--- src/rtl/frame_former_pkg.sv ---
// rtl/frame_former_pkg.sv - shared constants, state codes and CRC-16/CCITT helper for frame_former
package frame_former_pkg;

  typedef logic [2:0] state_t;

  // FSM state codes; each state names the next byte to be loaded into the output register
  localparam state_t IDLE    = 3'd0;
  localparam state_t SYNC    = 3'd1;
  localparam state_t HDR     = 3'd2;
  localparam state_t PAYLOAD = 3'd3;
  localparam state_t CRC_HI  = 3'd4;
  localparam state_t CRC_LO  = 3'd5;
  localparam state_t GAP     = 3'd6;

  localparam logic [31:0] DEFAULT_SYNC_WORD = 32'h1ACFFC1D;
  localparam logic [15:0] CRC_POLY          = 16'h1021;

  // One byte of CRC-16/CCITT, MSB first, no reflection
  function automatic logic [15:0] crc16_byte(input logic [15:0] crc, input logic [7:0] data_byte);
    logic [15:0] c;
    c = crc;
    for (int i = 7; i >= 0; i--) begin
      if (c[15] ^ data_byte[i]) c = {c[14:0], 1'b0} ^ CRC_POLY;
      else                      c = {c[14:0], 1'b0};
    end
    return c;
  endfunction

endpackage

--- src/rtl/frame_former_if.sv ---
// rtl/frame_former_if.sv - payload input and modulator output handshake bundle for frame_former
interface frame_former_if;
  logic       i_start;
  logic [7:0] i_length;
  logic [7:0] i_data;
  logic       i_valid;
  logic       o_ready;
  logic [7:0] o_data;
  logic       o_valid;
  logic       i_ready;
  logic       o_busy;
  logic       o_frame_done;

  // frame_former side
  modport master (
    input  i_start, i_length, i_data, i_valid, i_ready,
    output o_ready, o_data, o_valid, o_busy, o_frame_done
  );

  // payload source / modulator side
  modport slave (
    output i_start, i_length, i_data, i_valid, i_ready,
    input  o_ready, o_data, o_valid, o_busy, o_frame_done
  );
endinterface

--- src/rtl/frame_crc16.sv ---
// rtl/frame_crc16.sv - registered CRC-16/CCITT accumulator with init and enable
module frame_crc16
  import frame_former_pkg::*;
#(
  parameter logic [15:0] CRC_INIT = 16'hFFFF
) (
  input  logic        i_clk,
  input  logic        i_reset,
  input  logic        i_init,
  input  logic        i_en,
  input  logic [7:0]  i_data,
  output logic [15:0] o_crc
);

  logic [15:0] crc_q;

  // Reload at frame start, otherwise fold in each accepted payload byte
  always_ff @(posedge i_clk) begin
    if (i_reset)     crc_q <= CRC_INIT;
    else if (i_init) crc_q <= CRC_INIT;
    else if (i_en)   crc_q <= crc16_byte(crc_q, i_data);
  end

  assign o_crc = crc_q;

endmodule

--- src/rtl/frame_former.sv ---
// rtl/frame_former.sv - builds sync/length/payload/CRC frames for the QPSK modulator byte stream
module frame_former
  import frame_former_pkg::*;
#(
  parameter int          SIZE_DATA_BIT = 8,
  parameter logic [31:0] SYNC_WORD     = DEFAULT_SYNC_WORD,
  parameter logic [15:0] CRC_INIT      = 16'hFFFF,
  parameter int          GAP_BYTES     = 2
) (
  input logic           i_clk,
  input logic           i_reset,
  frame_former_if.master bus
);

  // The byte path and interface are fixed at 8 bits
  if (SIZE_DATA_BIT != 8) begin : g_bad_width
    $error("frame_former supports SIZE_DATA_BIT = 8 only");
  end

  localparam logic [3:0] GAP_LAST = 4'(GAP_BYTES - 1);

  state_t      state;
  logic [7:0]  length_q;
  logic [7:0]  cnt;
  logic [3:0]  gap_cnt;
  logic        lo_pending;
  logic [7:0]  data_q;
  logic        valid_q;
  logic [7:0]  sync_byte;
  logic [15:0] crc;
  logic        load_ok;
  logic        accept;
  logic        out_hs;
  logic        crc_init;

  // The output register may take a new byte when empty or when its byte leaves this cycle
  assign load_ok  = !valid_q || bus.i_ready;
  assign out_hs   = valid_q && bus.i_ready;
  assign accept   = bus.i_valid && bus.o_ready;
  assign crc_init = (state == IDLE) && bus.i_start;

  assign bus.o_ready      = (state == PAYLOAD) && load_ok;
  assign bus.o_data       = data_q;
  assign bus.o_valid      = valid_q;
  assign bus.o_busy       = (state != IDLE);
  assign bus.o_frame_done = (state == CRC_LO) && lo_pending && out_hs;

  // Sync word bytes after the first, MSB byte first
  always_comb begin
    sync_byte = SYNC_WORD[31:24];
    case (cnt[1:0])
      2'd1:    sync_byte = SYNC_WORD[23:16];
      2'd2:    sync_byte = SYNC_WORD[15:8];
      2'd3:    sync_byte = SYNC_WORD[7:0];
      default: sync_byte = SYNC_WORD[31:24];
    endcase
  end

  frame_crc16 #(
    .CRC_INIT (CRC_INIT)
  ) u_crc (
    .i_clk   (i_clk),
    .i_reset (i_reset),
    .i_init  (crc_init),
    .i_en    (accept),
    .i_data  (bus.i_data),
    .o_crc   (crc)
  );

  // Frame sequencer and output register; a load always overrides the handshake clear
  always_ff @(posedge i_clk) begin
    if (i_reset) begin
      state      <= IDLE;
      length_q   <= 8'd0;
      cnt        <= 8'd0;
      gap_cnt    <= 4'd0;
      lo_pending <= 1'b0;
      data_q     <= 8'd0;
      valid_q    <= 1'b0;
    end else begin
      if (out_hs) valid_q <= 1'b0;
      case (state)
        IDLE: begin
          if (bus.i_start) begin
            length_q <= bus.i_length;
            data_q   <= SYNC_WORD[31:24];
            valid_q  <= 1'b1;
            cnt      <= 8'd1;
            state    <= SYNC;
          end
        end
        SYNC: begin
          if (load_ok) begin
            data_q  <= sync_byte;
            valid_q <= 1'b1;
            if (cnt == 8'd3) begin
              cnt   <= 8'd0;
              state <= HDR;
            end else begin
              cnt <= cnt + 8'd1;
            end
          end
        end
        HDR: begin
          if (load_ok) begin
            data_q  <= length_q;
            valid_q <= 1'b1;
            state   <= (length_q != 8'd0) ? PAYLOAD : CRC_HI;
          end
        end
        PAYLOAD: begin
          if (accept) begin
            data_q  <= bus.i_data;
            valid_q <= 1'b1;
            if (cnt == length_q - 8'd1) begin
              cnt   <= 8'd0;
              state <= CRC_HI;
            end else begin
              cnt <= cnt + 8'd1;
            end
          end
        end
        CRC_HI: begin
          if (load_ok) begin
            data_q  <= crc[15:8];
            valid_q <= 1'b1;
            state   <= CRC_LO;
          end
        end
        CRC_LO: begin
          // Load the low byte once, then hold here until it has actually left
          if (!lo_pending) begin
            if (load_ok) begin
              data_q     <= crc[7:0];
              valid_q    <= 1'b1;
              lo_pending <= 1'b1;
            end
          end else if (out_hs) begin
            lo_pending <= 1'b0;
            gap_cnt    <= 4'd0;
            state      <= (GAP_BYTES == 0) ? IDLE : GAP;
          end
        end
        GAP: begin
          if (gap_cnt == GAP_LAST) begin
            gap_cnt <= 4'd0;
            state   <= IDLE;
          end else begin
            gap_cnt <= gap_cnt + 4'd1;
          end
        end
        default: state <= IDLE;
      endcase
    end
  end

endmodule
--- src/flat_wrapper.sv ---
// flat-port wrapper written by rule: the top's interface ports become plain ports
module frame_former_flat import frame_former_pkg::*;
#(
  parameter int          SIZE_DATA_BIT = 8,
  parameter logic [31:0] SYNC_WORD     = DEFAULT_SYNC_WORD,
  parameter logic [15:0] CRC_INIT      = 16'hFFFF,
  parameter int          GAP_BYTES     = 2
)
  (i_clk, i_reset, bus_i_start, bus_i_length, bus_i_data, bus_i_valid, bus_i_ready, bus_o_ready, bus_o_data, bus_o_valid, bus_o_busy, bus_o_frame_done);
  frame_former_if bus_i ();
  input logic i_clk;
  input logic i_reset;
  input wire logic [$bits(bus_i.i_start)-1:0] bus_i_start;
  input wire logic [$bits(bus_i.i_length)-1:0] bus_i_length;
  input wire logic [$bits(bus_i.i_data)-1:0] bus_i_data;
  input wire logic [$bits(bus_i.i_valid)-1:0] bus_i_valid;
  input wire logic [$bits(bus_i.i_ready)-1:0] bus_i_ready;
  output wire logic [$bits(bus_i.o_ready)-1:0] bus_o_ready;
  output wire logic [$bits(bus_i.o_data)-1:0] bus_o_data;
  output wire logic [$bits(bus_i.o_valid)-1:0] bus_o_valid;
  output wire logic [$bits(bus_i.o_busy)-1:0] bus_o_busy;
  output wire logic [$bits(bus_i.o_frame_done)-1:0] bus_o_frame_done;
  assign bus_i.i_start = bus_i_start;
  assign bus_i.i_length = bus_i_length;
  assign bus_i.i_data = bus_i_data;
  assign bus_i.i_valid = bus_i_valid;
  assign bus_i.i_ready = bus_i_ready;
  assign bus_o_ready = bus_i.o_ready;
  assign bus_o_data = bus_i.o_data;
  assign bus_o_valid = bus_i.o_valid;
  assign bus_o_busy = bus_i.o_busy;
  assign bus_o_frame_done = bus_i.o_frame_done;
  frame_former #(.SIZE_DATA_BIT(SIZE_DATA_BIT), .SYNC_WORD(SYNC_WORD), .CRC_INIT(CRC_INIT), .GAP_BYTES(GAP_BYTES)) u_core (.i_clk(i_clk), .i_reset(i_reset), .bus(bus_i));
endmodule
--- config.mk ---
export PLATFORM = ihp-sg13g2
export DESIGN_NAME = frame_former_flat
export DESIGN_NICKNAME = d
export VERILOG_FILES = /design/src/rtl/frame_former_pkg.sv /design/src/rtl/frame_former_if.sv /design/src/rtl/frame_crc16.sv /design/src/rtl/frame_former.sv /design/src/flat_wrapper.sv
export SDC_FILE = /design/constraint.sdc
export NUM_CORES = 1
export LEC_CHECK = 0
export ABC_AREA = 1
export CORE_ASPECT_RATIO = 2
export CORE_UTILIZATION = 60
export CTS_CLUSTER_DIAMETER = 80
export DETAILED_ROUTE_END_ITERATION = 8
export DONT_BUFFER_PORTS = 1
export PLACE_DENSITY = 0.78
export SYNTH_ARGS = -nofsm -noshare
export SYNTH_HDL_FRONTEND = slang
export SYNTH_SLANG_ARGS = --single-unit
--- constraint.sdc ---
create_clock -name i_clk -period 2.8 [get_ports i_clk]
set_clock_uncertainty 0.15 [all_clocks]
set_input_delay 0.14 -clock i_clk [delete_from_list [all_inputs] [get_ports i_clk]]
set_output_delay 0.14 -clock i_clk [all_outputs]
set_load 0.05 [all_outputs]
=== Yosys cells after proc, flatten, opt, wreduce, memory -nomap -nowiden ===
Cells that the tools add are included.

* Register bits: 49
* Input bits: 21
* Output and inout bits: 12
* Logic and storage cells: 141

* Add/sub/neg operators: 3
* Equal/unequal tests: 24
* Muxes and demuxes: 69
* Bitwise operators: 16
* Reductions and logical operators: 21

{| class="wikitable"
|+ Operators by type and width
! kind !! number
|-
| two-way mux 16 bit || 21
|-
| two-way mux 13 bit || 8
|-
| two-way mux 8 bit || 12
|-
| one-hot mux 8 bit (3 select lines) || 2
|-
| one-hot mux 8 bit (6 select lines) || 1
|-
| two-way mux 3 bit || 11
|-
| inverter 3 bit || 8
|-
| one-hot mux 3 bit (7 select lines) || 1
|-
| != test 2 x 1 -> 1 bit (second input constant) || 9
|-
| two-way mux 4 bit || 3
|-
| AND reduction 10 bit || 1
|-
| == test 3 bit (second input constant) || 3
|-
| adder 8 x 1 -> 8 bit (second input constant) || 1
|-
| == test 8 x 2 -> 1 bit (second input constant) || 1
|-
| == test 8 bit || 1
|-
| two-way mux 1 bit || 8
|-
| one-hot mux 4 bit (2 select lines) || 1
|-
| AND reduction 8 bit || 1
|-
| nonzero test 8 bit || 1
|-
| subtractor 8 x 1 -> 8 bit (second input constant) || 1
|-
| bitwise XOR 1 bit || 8
|-
| == test 3 x 2 -> 1 bit (second input constant) || 2
|-
| logical AND 1 bit || 6
|-
| != test 2 bit (second input constant) || 3
|-
| other kinds (17) || 19
|}

=== Logic depth before layout (Yosys ltp) ===
Gate-level depths: netlist of the first run.

* Depth after elaboration: 39
* Mapped depth: 16
* Gate-level depth less buffers: 16

=== Modules after synthesis ===
A second synthesis of the first run with hierarchy kept.

* Cells, all modules: 426
* Area, all modules: 5709.6 um^2

{| class="wikitable"
|+ Modules (own cells, without submodules)
! module !! times used !! cells an instance !! area an instance (um^2) !! sequential area each (um^2)
|-
| frame_former || 1 || 297 || 3897.0 || 1616.6
|-
| frame_crc16 || 1 || 129 || 1812.6 || 783.8
|}

=== Worst setup path before layout of the first run ===
No wires, ideal clock.

* Kind: flip-flop to flip-flop
* Start: register u_core.state[0]
* End: register u_core.cnt[7]
* Setup time: 0.126 ns
* Arrival time: 1.440 ns
* Required time: 2.524 ns
* Path slack: 1.084 ns
* Cell stages (with the launch flop): 12
* Buffers on the path: 0
* Period minus slack after synthesis: 1.716 ns
* Cell sequence: dfrbpq_1 > inv_1 > nor3_2 > inv_1 > nor2_2 > nand2_2 > a22oi_1 > nand4_1 > nor3_2 > nand2_1 > xor2_1 > nor2_1

* Cells in the longest elaborated chain, start to end: 5
* Elaborated cells on any way between the ends: 11
* Those cells by class: eq/ne: 5; mux: 1; reduce/logical: 5

{| class="wikitable"
|+ Ends and longest elaborated chain
! item !! line !! text
|-
| start, declared || frame_former.sv:22 || <nowiki>state_t state;</nowiki>
|-
| start signal, assigned || frame_former.sv:108 || <nowiki>state <= (length_q != 8'd0) ? PAYLOAD : CRC_HI;</nowiki>
|-
| start signal, assigned || frame_former.sv:141 || <nowiki>state <= (GAP_BYTES == 0) ? IDLE : GAP;</nowiki>
|-
| == test 3 x 2 -> 1 bit || frame_former.sv:42 || <nowiki>assign bus.o_ready = (state == PAYLOAD) && load_ok;</nowiki>
|-
| logical AND 1 bit || frame_former.sv:42 ||
|-
| net bus_o_ready || flat_wrapper.sv:18 || <nowiki>output wire logic [$bits(bus_i.o_ready)-1:0] bus_o_ready;</nowiki>
|-
| logical AND 1 bit || frame_former.sv:39 || <nowiki>assign accept = bus.i_valid && bus.o_ready;</nowiki>
|-
| != test 2 x 1 -> 1 bit (no line) || n/a ||
|-
| AND reduction 4 bit (no line) || n/a ||
|-
| end signal, assigned || frame_former.sv:100 || <nowiki>cnt <= cnt + 8'd1;</nowiki>
|-
| end signal, assigned || frame_former.sv:119 || <nowiki>cnt <= cnt + 8'd1;</nowiki>
|-
| end, declared || frame_former.sv:24 || <nowiki>logic [7:0] cnt;</nowiki>
|}

The timed path passes the listed nets, and every way through them passes these cells.
A chain may end at the register's enable or synchronous reset.

=== Final worst setup path of the first run ===
* Start: register u_core.state[2]
* End: register u_core.cnt[7]

Same word-level chain as after synthesis.

==> metrics.md, run 1 <==
| Metric | Value |
|---|---|
| Status | completed |
| Sw Ratio | 35.1% |
| Hold/Removal Path Class | in -> reg |
| Worst slack, placed | about 660 ps |
| Vias in the first global route | 2645 |
| Tmin final | roughly 2200 ps |
| Min-delay src | bus_i_data[7] |
| Crit-path cells | buf_1 > nor3_2 > inv_1 > nor2_2 > nand2_2 > a22oi_1 > nand4_1 > nor3_2 > nand2_1 > xor2_1 > nor2_1 |
| Largest net degree at the start of global routing | 12 |
| Dpl hpwl | slightly below 9 mm |
| Synth unique cells | 27 |
| Port Buf Inserts | 0 |
| Final critical-path share of the clock period | 77.3% |
| Critical Path Start Type | flop |
| Core Region | slightly below 9000 um^2 |
| Crit-path most repeated cell | nor3_2 |
| Clock group share of total power | 12.4% |
| CP Max Fanout | 7 |
| Slowest cell on crit path | nand4_1 |
| Area share of the largest cell type after synthesis | 43.9% |
| RR Startpoint | u_core.state[2]$_SDFFE_PP0P_ |
| Initial core utilization | 61.6% |
| Final Hold Fails | 0 |
| Post-cts resize count | 0 |
| DIE WIDTH | just over 100 um |
| CTS tree | done |
| Share of cells above drive strength 1 | under 10% |
| CP arrival | between 2000 and 2500 ps |
| CP required | 2760 ps |
| Biggest area consumer among synthesized cells | dfrbpq_1 |
| CTS Sinks | 49 |
| Min setup slack post-route | 634 ps |
| Non-Filler Instances | 481 |
| CTS H-tree lvls | 3 |
| YS warnings | 1 |
| Clock buffer count from CTS | 9 |
| Relative slew slack | 85.6% |
| DR vias | 2854 |
| Pleak | 188 nW |
| Final WL | 10.8 mm |
| Final Net Count | 497 |
| Routed Metal3 length | 3.37 mm |
| DRT iter0 DRCs | ~220 |
| Combinational share of power | 32.8% |
| Final Power | 0.00227 W |
| Total GRT Usage | 9.09% |
| Skew-Pair Late Insertion Delay | between 200 and 250 ps |
| Tap Cells | 0 |
| Unrepaired setup endpoints after global routing | no |
| Ports | 33 |
| CP peak stage delay | about 340 ps |
| Site Rows | 35 |
| DR WL/cell | 22.4 um |
| Worst vdd ir | approximately 7 mV |
| First-pass GRT wire length | 17.0 mm |
| Metal4 wire length | about 1.1 mm |
| Critical path origin | u_core.state[2]$_SDFFE_PP0P_ |
| Least-Margin Pin Slew | 362 ps |
| Inst Count DP | 454 |
| Die ar. | 17400 um^2 |
| Area growth, synth to finish | 12.8% |
| Placed cell area | 5840 um^2 |
| Reg2Reg Depth | 11 |
| Final Wtd Congestion | 0.468 |
| #FFs+latches synth | 49 |
| TNS Setup | 0 ps |
| Post-CTS Setup Inserts | 0 |
| Seq pwr share | between 50 and 60% |
| P_int | around 0.0015 W |
| Metal2 Routed Length | 6.29 mm |
| Crit path capture type | flop |
| Synth Flop Type | dfrbpq_1 |
| Ant diodes | 0 |
| Cells after Synth | 403 |
| WS Path Type | reg -> reg |
| Total gr overflow | 0 |
| Max-fanout violation count | 0 |
| Fmax | 462 MHz |
| Fin. max-slew vios | 0 |
| Max-cap viol count | 0 |
| Synth Cell Area | ~5500 um^2 |
| # setup viols final | 0 |
| Hold-fix buffers, CTS | 10 |
| Main area contributors after synthesis | dfrbpq_1, nand2_1, a21oi_1, nand3_1, nor2_1 |
| Max clock buf depth | 2 |
| Drt drc | 0 |
| Antenna violations before repair | 0 |
| Die H | about 170 um |
| Finished Cell Area | 6180 um^2 |
| Seq/Total Area, Yosys | 43.9% |
| Post-route ant nets | 0 |
| Via/cell ratio | 5.93 |
| CTS root buf | buf_4 |
| Leading cell types by count after synthesis | nand2_1, dfrbpq_1, inv_1 |
| Worst-path clk slew | around 50 ps |
| Hold Path Stages | 4 |
| P_sw | 0.000796 W |
| Average cell area after synthesis | 13.6 um^2 |
| Power per standard cell area | 367 nW/um^2 |
| Drt first pass iters | 4 |
| Most common cell in the netlist | nand2_1 |
-- path summary, 6_finish.rpt --
check / to / slack (ps)
worst min-delay path: u_core.bus.o_data[7]$_SDFFE_PP0P_ / 30
worst min register to register: u_core.gap_cnt[3]$_SDFFE_PP0P_ / 150
worst max-delay path: u_core.cnt[7]$_SDFFE_PP0P_ / 630
worst max register to register: u_core.cnt[7]$_SDFFE_PP0P_ / 630
-- kinds of logic after synthesis --
family,synth area share (%)
other cells,0.133
simple gates,27.2
xor+xnor,7.16
buf+inv,6.43
compound gates,15.2
flops,43.9
-- placed cells by master (no fill, tap or decap) --
cell	count
a21o_1	1
a21oi_1	42
a221oi_1	8
a22oi_1	8
and2_1	1
and3_1	2
buf_1	16
buf_4	9
dfrbpq_1	49
dlygate4sd3_1	10
inv_1	53
inv_2	1
nand2_1	80
nand2_2	3
nand2b_1	6
nand3_1	30
nand3b_1	1
nand4_1	6
nor2_1	36
nor2_2	3
nor2b_1	6
nor3_1	5
nor3_2	2
nor4_1	1
o21ai_1	26
tiehi	49
xnor2_1	13
xor2_1	14
-- area by class of cell --
type	count	area, um^2
clock buffers	9	131
clock inverters	7	38.1
fillers	479	2710
inverters	47	258
multi-input cells	294	2710
flip-flops and latches	49	2400
tie cells	49	356
repair buffers	26	279
-- sequential cells by signal, indices dropped and copies added, names as in the netlist --
register and cells:
u_core.u_crc.o_crc 16, u_core.bus.o_data 8, u_core.cnt 8, u_core.length_q 8, u_core.gap_cnt 4, u_core.state 3
u_core.bus.o_valid 1, u_core.lo_pending 1
-- stage by stage --
stage / utilization, % / hold WS [ps]
floorplan: - / 114
global placement: 65.7 / 51.0
detailed placement: 65.7 / 53.0
CTS: 69.4 / 25.0
global route: 69.5 / 29.1
finish: 69.5 / 28.1
-- worst max-delay path: cells and delay by family, from the launching register on --
| family | cells | cell delay [ps] |
|---|---|---|
| xor+xnor | 1 | 110 |
| compound gates | 1 | 140 |
| flops | 1 | 190 |
| simple gates | 7 | 1220 |
| buf+inv | 2 | 230 |
-- power by group through the flow --
stage               Sequential [W]  Combinational, W  Clock [W]
floorplan                  0.00122          0.000575          0
global placement           0.00125          0.000707          0
detailed placement         0.00126          0.000721          0
CTS                        0.00124          0.000735   0.000291
global route               0.00125          0.000830   0.000316
finish                     0.00124          0.000744   0.000281
-- per-layer routing --
| layer | GRT usage (%) | part of all wire, % | vias to the layer above |
|---|---|---|---|
| Metal1 | - | - | 1481 |
| Metal3 | 9.88 | 31 | 133 |
| Metal2 | 28.3 | 58 | 1240 |
| Metal4 | 1.11 | 10 | 0 |
| Metal5 | 0 | 0 | - |
(Power assumes the default switching activity.)
==> inputs of run 2 (changes only) <==
==> constraint.sdc (replaced) <==
create_clock -name i_clk -period 2.2 [get_ports i_clk]
set_clock_uncertainty 0.15 [all_clocks]
set_input_delay 0.11 -clock i_clk [delete_from_list [all_inputs] [get_ports i_clk]]
set_output_delay 0.11 -clock i_clk [all_outputs]
set_load 0.05 [all_outputs]
==> metrics.md, run 2 (synthesis gave the netlist of run 1 again) <==
| Metric | Value |
|---|---|
| Status | completed |
| Non-Filler Instances | 487 |
| Min-delay src | bus_i_data[7] |
| Max reg flops | 16 |
| Critical path origin | u_core.length_q[1]$_SDFFE_PP0P_ |
| Final Hold Fails | 0 |
| Critical Path Start Type | flop |
| Dpl hpwl | between 8 and 9 mm |
| CTS H-tree lvls | 3 |
| WS Path Type | reg -> reg |
| Relative slew slack | between 80 and 90% |
| Max clock buf depth | 2 |
| Site Rows | 35 |
| Die H | 170 um |
| CP required | 2170 ps |
| # setup viols final | 0 |
| Max-fanout violation count | 0 |
| Total GRT Usage | 9.38% |
| DR vias | slightly below 3000 |
| CTS root buf | buf_4 |
| Final critical-path share of the clock period | 87.2% |
| DRT iter0 DRCs | 285 |
| Vias in the first global route | 2744 |
| Fin. max-slew vios | 0 |
| Inst Count DP | approximately 460 |
| Drt first pass iters | 5 |
| Unrepaired setup endpoints after global routing | no |
| Ant diodes | 0 |
| Final WL | between 10 and 15 mm |
| CP Max Fanout | 6 |
| Final Net Count | 503 |
| Ports | 33 |
| Worst-path clk slew | 50 ps |
| Hold/Removal Path Class | in -> reg |
| Clock buffer count from CTS | 9 |
| Worst vdd ir | around 5.4 mV |
| Antenna violations before repair | 0 |
| Power per standard cell area | around 470 nW/um^2 |
| Commonest non-fill, non-tap cells in the layout | nand2_1, inv_1, dfrbpq_1, tiehi, a21oi_1 |
| CTS Sinks | 49 |
| Final Wtd Congestion | 0.465 |
| Drt drc | 0 |
| Initial core utilization | 61.6% |
| Total gr overflow | 0 |
| Crit path capture type | flop |
| Fmax | roughly 520 MHz |
| Max-cap viol count | 0 |
| DIE WIDTH | 103 um |
| Most common cell after layout, fill and taps aside | nand2_1 |
| TNS Setup | 0 ps |
| Pleak | 187 nW |
| First-pass GRT wire length | 17.6 mm |
| Largest net degree at the start of global routing | 12 |
| CP arrival | between 1500 and 2000 ps |
| Area growth, synth to finish | 14.0% |
| RR Startpoint | u_core.length_q[1]$_SDFFE_PP0P_ |
| CTS tree | done |
| Least-Margin Pin Slew | 304 ps |
| DR WL/cell | about 22 um |
| Post-route ant nets | 0 |
| Die ar. | 17400 um^2 |
| Core Region | between 8000 and 9000 um^2 |
| Via/cell ratio | 5.97 |
| Skew-Pair Late Insertion Delay | 240 ps |
| Tap Cells | 0 |
| Port Buf Inserts | 0 |
| Tmin final | 1920 ps |
| Share of cells above drive strength 1 | 3.70% |
-- run 2: path summary, 6_finish.rpt --
path	endpoint	slack [ps]	depth (start not counted)
worst max-delay path	u_core.cnt[4]$_SDFFE_PP0P_	280	11
worst min-delay path	u_core.bus.o_data[7]$_SDFFE_PP0P_	20	4
worst max register to register	u_core.cnt[4]$_SDFFE_PP0P_	280	11
worst min register to register	u_core.gap_cnt[3]$_SDFFE_PP0P_	150	1
-- run 2: where the power goes --
group	switching, W	internal (W)	total (W)
registers	0.000198	0.00138	0.00158
logic	0.000626	0.000338	0.000964
clock network	0.000206	0.000160	0.000367
total	0.00103	0.00188	0.00291
-- run 2: layout make-up --
type / instances / area (um^2)
Multi-Input combinational cell: 294 / 2710
Fill cell: 472 / 2650
Sequential cell: 49 / 2400
Tie cell: 49 / 356
Timing Repair Buffer: 32 / 341
Inverter: 47 / 258
Clock buffer: 9 / 131
Clock inverter: 7 / 38.1
-- run 2: metrics by stage --
step | hold WS (ps) | power [W] | setup WS [ps] | util [%] | instance area [um^2]
2_1_floorplan | 100 | 0.00228 | 484 | - | 5820
3_3_place_gp | 22.3 | 0.00251 | 430 | 66.0 | 5870
6_report | 21.3 | 0.00291 | 281 | 70.2 | 6240
5_1_grt | 16.9 | 0.00309 | 81.5 | 70.2 | 6240
3_5_place_dp | 22.3 | 0.00253 | 316 | 66.0 | 5870
4_1_cts | 2.93 | 0.00291 | 289 | 70.1 | 6230
-- run 2: worst max-delay path: stages, from the launching register on --
cell,delay (ps)
dfrbpq_1,230
nor2_2,110
nand3_1,180
nor2_2,140
nand4_1,240
nand2_1,100
xnor2_1,100
nand2_1,80
nand2_2,70
nand2_2,60
o21ai_1,260
nor2_1,80
-- run 2: layer usage --
| metal | up-vias | track usage, % | wire, um |
|---|---|---|---|
| Metal5 | - | 0 | 15 |
| Metal4 | 4 | 1.22 | 1110 |
| Metal3 | 135 | 10.3 | 3430 |
| Metal2 | 1282 | 29.0 | 6350 |
| Metal1 | 1484 | - | - |
-- run 2: repair_timing --
item | 4_1_cts | 5_1_grt
gates resized for setup | 0 | 0
hold buffers | 12 | 0
setup buffers | 0 | 0
endpoints found under the hold margin | 28 | 0
